===== src/rtl/booth_mult.sv =====
// rtl/booth_mult.sv - sequential signed radix-2 Booth multiplier, one iteration per clock, go/done handshake.
// Optional BOOTH_ZERO_SKIP_EN: a zero operand bypasses the iterations and finishes in one cycle.
module booth_mult #(
   parameter int WIDTH = 8
) (
   input  logic                 clk,
   input  logic                 rst_n,
   input  logic                 go,
   input  logic [WIDTH-1:0]     ain,
   input  logic [WIDTH-1:0]     pin,
   output logic                 done,
   output logic                 busy,
   output logic [2*WIDTH-1:0]   p
);

   localparam int CW = $clog2(WIDTH + 1);

   typedef enum logic [1:0] {IDLE, CALC, FIN} state_t;

   state_t             state_q, state_d;
   logic [WIDTH:0]     a_q, a_d;
   logic [WIDTH:0]     m_q, m_d;
   logic [WIDTH-1:0]   q_q, q_d;
   logic               q1_q, q1_d;
   logic [CW-1:0]      cnt_q, cnt_d;
   logic               busy_q, busy_d;
   logic               done_q, done_d;
   logic [2*WIDTH-1:0] p_q, p_d;
   logic [WIDTH:0]     sum;

   always_ff @(posedge clk or negedge rst_n) begin
      if (!rst_n) begin
         state_q <= IDLE;
         a_q     <= '0;
         m_q     <= '0;
         q_q     <= '0;
         q1_q    <= 1'b0;
         cnt_q   <= '0;
         busy_q  <= 1'b0;
         done_q  <= 1'b0;
         p_q     <= '0;
      end else begin
         state_q <= state_d;
         a_q     <= a_d;
         m_q     <= m_d;
         q_q     <= q_d;
         q1_q    <= q1_d;
         cnt_q   <= cnt_d;
         busy_q  <= busy_d;
         done_q  <= done_d;
         p_q     <= p_d;
      end
   end

   always_comb begin
      state_d = state_q;
      a_d     = a_q;
      m_d     = m_q;
      q_d     = q_q;
      q1_d    = q1_q;
      cnt_d   = cnt_q;
      busy_d  = busy_q;
      done_d  = done_q;
      p_d     = p_q;
      sum     = a_q;
      case (state_q)
         IDLE: begin
            if (go) begin
               m_d     = {ain[WIDTH-1], ain};
               q_d     = pin;
               a_d     = '0;
               q1_d    = 1'b0;
               cnt_d   = CW'(WIDTH);
               busy_d  = 1'b1;
               done_d  = 1'b0;
               state_d = CALC;
`ifdef BOOTH_ZERO_SKIP_EN
               if (ain == '0 || pin == '0) begin
                  q_d     = '0;
                  state_d = FIN;
               end
`endif
            end
         end
         CALC: begin
            case ({q_q[0], q1_q})
               2'b01:   sum = a_q + m_q;
               2'b10:   sum = a_q - m_q;
               default: sum = a_q;
            endcase
            // arithmetic shift of {A,Q,q_1}; A's extra bit keeps -2^(WIDTH-1) operands exact
            a_d   = {sum[WIDTH], sum[WIDTH:1]};
            q_d   = {sum[0], q_q[WIDTH-1:1]};
            q1_d  = q_q[0];
            cnt_d = cnt_q - CW'(1);
            if (cnt_q == CW'(1)) begin
               state_d = FIN;
               busy_d  = 1'b0;
            end
         end
         FIN: begin
            p_d     = {a_q[WIDTH-1:0], q_q};
            done_d  = 1'b1;
            busy_d  = 1'b0;
            state_d = IDLE;
         end
         default: state_d = IDLE;
      endcase
   end

   assign done = done_q;
   assign busy = busy_q;
   assign p    = p_q;

endmodule


===== config.mk =====
export PLATFORM = asap7
export DESIGN_NAME = booth_mult
export DESIGN_NICKNAME = d
export VERILOG_FILES = /design/src/rtl/booth_mult.sv
export SDC_FILE = /design/constraint.sdc
export NUM_CORES = 1
export LEC_CHECK = 0
export BUFFER_PORTS_ARGS = -buffer_cell BUFx2_ASAP7_75t_R
export CAP_MARGIN = 30
export CORE_MARGIN = 1
export CORE_UTILIZATION = 50
export CORNER = TC
export DETAILED_ROUTE_END_ITERATION = 12
export PLACE_DENSITY = 0.82
export SETUP_SLACK_MARGIN = 2.0
export SYNTH_ARGS = -nofsm -noshare
export SYNTH_HDL_FRONTEND = slang
export SYNTH_SLANG_ARGS = --single-unit

===== constraint.sdc =====
# times in ps, capacitances in fF
create_clock -name clk -period 580 [get_ports clk]
set_input_delay 58 -clock clk [delete_from_list [all_inputs] [get_ports clk]]
set_output_delay 58 -clock clk [all_outputs]
set_load 5 [all_outputs]

==> run metrics, run 1 <==
result of the run=complete, no violations; setup-violating endpoint count in the final report=0; Core Area=84.77 um2; row count=34; number of standard cells after synthesis=305; Post CTS Setup Buffer Count=0; I/O pin cnt=37; routing usage on M4=under 10%; Crit path required time=slightly above 600 ps; number of H-tree levels=2; unrepaired setup endpoints after global routing=no; most utilized layer in the global route result=M2; dominant cells by area after synthesis=DFFASRHQNx1_ASAP7_75t_R (43%), OA21x2_ASAP7_75t_R (7.1%), AO21x1_ASAP7_75t_R (4.7%); number of buffers inserted for hold repair after clock tree synthesis=0; maximum number of pins on one net before global-route repair=50; share of the clock period used by the worst path=74.04%; final-report max-slew violation count=0; post-route DRC violation count=0; Max Clk Rate=2329 MHz; area share of the largest cell type after synthesis=43.17%; routing usage on M2=16.64%; violation count after the first detailed-routing iteration=between 60 and 70; sink count of the clock tree=49; maximum buffer depth of the clock tree=2; CTS tree=done; M3 Track Usage GR=15.32%; via count of the routed design=2,931; initial core utilization=50.76%; number of global-route vias before repair=about 2,700; arrival time at the worst endpoint=467 ps; Diodes inserted=0; Yosys top cell by area=DFFASRHQNx1_ASAP7_75t_R; filler instances=453; max capacitance violation total=0; Layout Skew=7.160 ps; number of buffers created by CTS=5; final standard cell utilization of the core=57.65%; time the worst path needs with I/O delays and setup=429.4 ps; Detailed Place HPWL=526.2 um; count of nets left with antenna violations after detail routing=0; Reg clk slew, reported paths=47 ps; global-route usage over all layers=7.345%; critical path start-end classification=register to register; Remaining Overflow, GRT=0; die extent in x=11.28 um; final routed wire length divided by cell count=1.640 um; endpoints failing hold=0; routability-driven placement congestion ratio=0.5449; Worst setup SP type=register; Synth cell types=40; post-layout net count=396; root buffer cell=BUFx2_ASAP7_75t_R; area overhead of the layout relative to synthesis=13.59%; transition time at the pin with the least slew margin=217.4 ps; Clock Latency Late Sink=about 60 ps; Mapped Avg Cell Area=0.1411 um2; total cell area at the placement stage=48.10 um2; Vert. Die Dim=11.28 um; input/output buffers=36; number of vias per cell after detailed routing=about 6.6; total negative slack for setup checks=0 ps; Warnings, synthesis=1; Max FO, Critical Path=8; worst hold slack=between 9 and 10 ps; global-route wire length before repair=1.223 mm; total wire length after detailed routing=728 um; Crit. End Element=register; final non-filler cell area=48.87 um2; total standard cell area after synthesis=43.03 um2; detailed-routing iteration count for the pre-antenna-repair pass=4; post_cts resized=0; overall die area=between 100 and 150 um2; worst hold path class=input port to register; Max-slew headroom=between 30% and 40%; layout cell share with drive strength beyond 1=32.98%; register area share after synthesis=between 40% and 50%; number of synthesized register bits=approximately 50
-- critical path, cell delays in order, from the launching register on --
cell and delay, ps:
DFFASRHQNx1_ASAP7_75t_R 93, INVx3_ASAP7_75t_R 24, AO21x1_ASAP7_75t_R 25, XNOR2x2_ASAP7_75t_R 39, FAx1_ASAP7_75t_R 33, INVx1_ASAP7_75t_R 21
FAx1_ASAP7_75t_R 37, MAJx2_ASAP7_75t_R 41, AOI211x1_ASAP7_75t_R 17, OR3x1_ASAP7_75t_R 36, XNOR2x1_ASAP7_75t_R 25, OAI22x1_ASAP7_75t_R 17
-- final timing paths --
check,startpoint,to,slack (ps),cells past startpoint
worst min register to register,q_q[3],q_q[3],61,1
worst min-delay path,ain[6],m_q[6],10,2
worst max register to register,q_q[0],a_q[4],151,11
max in group asynchronous,rst_n,a_q[2],499,1
min in group asynchronous,rst_n,p[3],33,1
worst max-delay path,q_q[0],a_q[4],151,11
-- cell families after synthesis --
logic type,Yosys count,share of synthesized area (%)
and+or+nand+nor,77,16.77
AOI/OAI and AO/OA,95,24.06
DFF,49,43.17
buffers and inverters,62,8.031
xor gates and xnor gates,15,5.659
adders and majority gates,6,2.203
other,1,0.1017
-- cells in the mapped netlist --
master	n
AND2x2_ASAP7_75t_R	8
AND3x1_ASAP7_75t_R	4
AND3x2_ASAP7_75t_R	1
AND3x4_ASAP7_75t_R	1
AND4x1_ASAP7_75t_R	4
AND4x2_ASAP7_75t_R	2
AO21x1_ASAP7_75t_R	23
AO21x2_ASAP7_75t_R	1
AO221x1_ASAP7_75t_R	1
AO222x2_ASAP7_75t_R	1
AO22x1_ASAP7_75t_R	2
AO32x1_ASAP7_75t_R	6
AO33x2_ASAP7_75t_R	1
AOI211x1_ASAP7_75t_R	1
AOI21x1_ASAP7_75t_R	10
BUFx2_ASAP7_75t_R	18
BUFx3_ASAP7_75t_R	2
BUFx6f_ASAP7_75t_R	1
DFFASRHQNx1_ASAP7_75t_R	49
FAx1_ASAP7_75t_R	2
INVx1_ASAP7_75t_R	40
INVx3_ASAP7_75t_R	1
MAJx2_ASAP7_75t_R	3
MAJx3_ASAP7_75t_R	1
NAND2x1_ASAP7_75t_R	21
NAND3x2_ASAP7_75t_R	1
NOR2x1_ASAP7_75t_R	9
OA211x2_ASAP7_75t_R	10
OA21x2_ASAP7_75t_R	30
OA22x2_ASAP7_75t_R	1
OA31x2_ASAP7_75t_R	1
OAI21x1_ASAP7_75t_R	5
OAI22x1_ASAP7_75t_R	2
OR2x2_ASAP7_75t_R	4
OR3x1_ASAP7_75t_R	20
OR4x1_ASAP7_75t_R	2
TIEHIx1_ASAP7_75t_R	1
XNOR2x1_ASAP7_75t_R	2
XNOR2x2_ASAP7_75t_R	6
XOR2x2_ASAP7_75t_R	7
-- cell type report --
type	count	area, um2	share of cell area, %
Multi-Input combinational cell	193	20.95	42.87
Sequential cell	49	18.57	38.01
Timing Repair Buffer	36	2.624	5.370
Tie cell	49	2.143	4.385
Tap cell	68	1.983	4.057
Inverter	41	1.823	3.729
Clock buffer	6	0.5686	1.163
Clock inverter	2	0.2041	0.4177
-- per-layer routing --
layer  up-vias  wire (um)  part of all wire (%)
M7           -          0                     0
M6           0          0                     0
M5           0         16                   2.2
M4          23         70                   9.6
M3         165        363                    50
M2        1628        278                    38
M1        1115          -                     -
-- state kept, by name, summed over array words and instances, names as in the netlist --
register and cells:
a_q 8, busy 1, cnt_q 4, done 1, m_q 8, p 16, q1_q 1, q_q 8
state_q 2
-- layout by cell type, fill, tap and decap left out, types with 2 or more instances in the layout --
cell                     Yosys  final
AND2x2_ASAP7_75t_R           8      8
AND3x1_ASAP7_75t_R           4      4
AND4x1_ASAP7_75t_R           4      4
AND4x2_ASAP7_75t_R           2      2
AO21x1_ASAP7_75t_R          23     23
AO22x1_ASAP7_75t_R           2      2
AO32x1_ASAP7_75t_R           6      6
AOI21x1_ASAP7_75t_R         10     10
BUFx2_ASAP7_75t_R           18     41
DFFASRHQNx1_ASAP7_75t_R     49     49
FAx1_ASAP7_75t_R             2      2
INVx1_ASAP7_75t_R           40     40
MAJx2_ASAP7_75t_R            3      3
NAND2x1_ASAP7_75t_R         21     21
NOR2x1_ASAP7_75t_R           9      9
OA211x2_ASAP7_75t_R         10     10
OA21x2_ASAP7_75t_R          30     30
OAI21x1_ASAP7_75t_R          5      5
OAI22x1_ASAP7_75t_R          2      2
OR2x2_ASAP7_75t_R            4      4
OR3x1_ASAP7_75t_R           20     20
OR4x1_ASAP7_75t_R            2      2
TIEHIx1_ASAP7_75t_R          1     49
XNOR2x1_ASAP7_75t_R          2      2
XNOR2x2_ASAP7_75t_R          6      6
XOR2x2_ASAP7_75t_R           7      7
-- stage by stage --
step                cells  setup WS [ps]
global route          444          137.8
global placement      436          172.4
detailed placement    436          163.2
finish                444          150.6
floorplan             353          177.7
CTS                   444          152.9
Power of run 1 is left out: the tool's default activity adds up to more than one toggle a clock period on the data nets, which glitch-free logic cannot reach.
==> inputs of run 2 (changes only) <==
PLACE_DENSITY = 0.85   (was 0.82)
clock period = 383 ps   (was 580 ps; I/O delays follow)
==> run 2 against run 1 <==
- utilization up 2.1 points
- register-to-register slack got worse by 150 ps
- global-route usage is 0.069 points higher
- first-iteration DRC count rose by 36%
- die area unchanged
- flip-flop and latch count did not move
- setup slack worse by 150 ps
- clock skew is 0.78 ps lower
- via count grew 3.2%
- critical path depth unchanged
==> run metrics, run 2 (same netlist as run 1, synthesis figures left out) <==
number of H-tree levels=2 (unchanged); layout cell share with drive strength beyond 1=36.68% (+3.7 points); Reg clk slew, reported paths=43 ps (-4 ps); root buffer cell=BUFx2_ASAP7_75t_R; arrival time at the worst endpoint=417 ps (-50 ps); most frequent cells in the layout=DFFASRHQNx1_ASAP7_75t_R (49), TIEHIx1_ASAP7_75t_R (49), BUFx2_ASAP7_75t_R (49); Layout Skew=6.378 ps (-0.7811 ps); Worst setup SP type=register; Detailed Place HPWL=545.9 um (+3.7%); number of buffers created by CTS=5 (unchanged); critical path's largest stage delay=76 ps (-17 ps); post-layout net count=418 (+5.6%); via count of the routed design=3,024 (+3.2%); result of the run=complete, no violations; routability-driven placement congestion ratio=0.5511 (+1.1%); CTS tree=done; violation count after the first detailed-routing iteration=87 (+36%); Crit. End Element=register; initial core utilization=50.76% (unchanged); total negative slack for setup checks=0 ps (unchanged); worst hold slack=9.154 ps (-0.5073 ps); I/O pin cnt=37 (unchanged); unrepaired setup endpoints after global routing=yes; row count=34 (unchanged); Max Clk Rate=2649 MHz (+14%); sink count of the clock tree=49 (unchanged); die extent in x=11.28 um (unchanged); Diodes inserted=0 (unchanged); cell family with most CP delay=compound AO/OA/AOI/OAI gates; worst hold path class=input port to register; max reg flops=16 (unchanged); number of global-route vias before repair=2,706 (-0.62%); final-report max-slew violation count=0 (unchanged); critical path start-end classification=register to register; input/output buffers=36 (unchanged); Clock Latency Late Sink=59 ps (about the same); filler instances=437 (-3.5%); Remaining Overflow, GRT=0 (unchanged); number of vias per cell after detailed routing=6.489 (-1.7%); critical path buffer and inverter count=3 (+1); maximum number of pins on one net before global-route repair=50 (unchanged); post-route DRC violation count=0 (unchanged); max capacitance violation total=0 (unchanged); Core Area=84.77 um2 (unchanged); Max-slew headroom=34.42% (+2.4 points); CP Cell Sequence=INVx3 > BUFx3 > AO22x1 > XOR2x2 > INVx1 > FAx1 > MAJx2 > AO222x2 > AO21x1 > OA21x2 > NAND3x2; setup-violating endpoint count in the final report=0 (unchanged); area overhead of the layout relative to synthesis=17.76%; time the worst path needs with I/O delays and setup=377.5 ps (-51.97 ps); global-route wire length before repair=1.236 mm (+1.1%); total wire length after detailed routing=733 um (+0.69%); final routed wire length divided by cell count=1.573 um (-4.1%); endpoints failing hold=0 (unchanged); detailed-routing iteration count for the pre-antenna-repair pass=3 (-1); Crit path required time=422 ps (-195 ps); share of the clock period used by the worst path=98.55% (+25 points); count of nets left with antenna violations after detail routing=0 (unchanged); slowest cell on the critical path=DFFASRHQNx1_ASAP7_75t_R; transition time at the pin with the least slew margin=209.9 ps (-7.559 ps); Vert. Die Dim=11.28 um (unchanged); global-route usage over all layers=7.414% (+0.069 points); maximum buffer depth of the clock tree=2 (unchanged); overall die area=127.1 um2 (unchanged); Max FO, Critical Path=7 (-1)
run 2: layout make-up:
type	count	area [um2]	area share (%)
clock buffer	6	0.5395	1.065
clock inverter	2	0.1604	0.3165
inverter	41	1.823	3.597
multi-input combinational	193	20.95	41.35
sequential	49	18.57	36.66
tap	68	1.983	3.914
tie	49	2.143	4.230
timing repair buffer	58	4.491	8.863
run 2: tightest hold or removal path: stages:
cell	delay, ps
BUFx2_ASAP7_75t_R	15
BUFx2_ASAP7_75t_R	17
AO21x1_ASAP7_75t_R	19
run 2: final timing paths:
path	end	depth (start not counted)	slack [ps]	start
max	a_q[6]	11	6	q_q[0]
min reg2reg	q_q[3]	1	61	q_q[3]
max in group asynchronous	m_q[6]	1	324	rst_n
min in group asynchronous	p[1]	1	14	rst_n
max reg2reg	a_q[6]	11	6	q_q[0]
min	m_q[4]	3	9	ain[4]
run 2: stage by stage:
step | cells | util (%) | setup slack, ps | area [um2]
after floorplan | 353 | - | -11.63 | 45.13
after global routing | 466 | 59.77 | -9.139 | 50.67
after CTS | 464 | 59.56 | 3.788 | 50.49
final | 466 | 59.77 | 5.547 | 50.67
after global placement | 447 | 57.95 | 9.693 | 49.12
after detailed placement | 447 | 57.95 | 1.897 | 49.12
run 2: repair_timing:
item	CTS	global route
setup buffers	1	2
setup endpoints to repair	2	2
hold buffers	8	0
endpoints found under the hold margin	8	0
pin swaps	1	3
resized for setup	0	0
run 2: per-layer routing:
layer | vias up | share of wire [%] | routed length (um) | global-route usage (%)
M2 | 1664 | 37 | 272 | 18.05
M1 | 1158 | - | - | -
M4 | 17 | 11 | 77 | 2.260
M6 | 0 | 0 | 0 | 0
M7 | - | 0 | 0 | 0
M3 | 185 | 51 | 373 | 14.95
M5 | 0 | 1.4 | 10 | 0.9718
Power of run 2 is left out for the same reason.
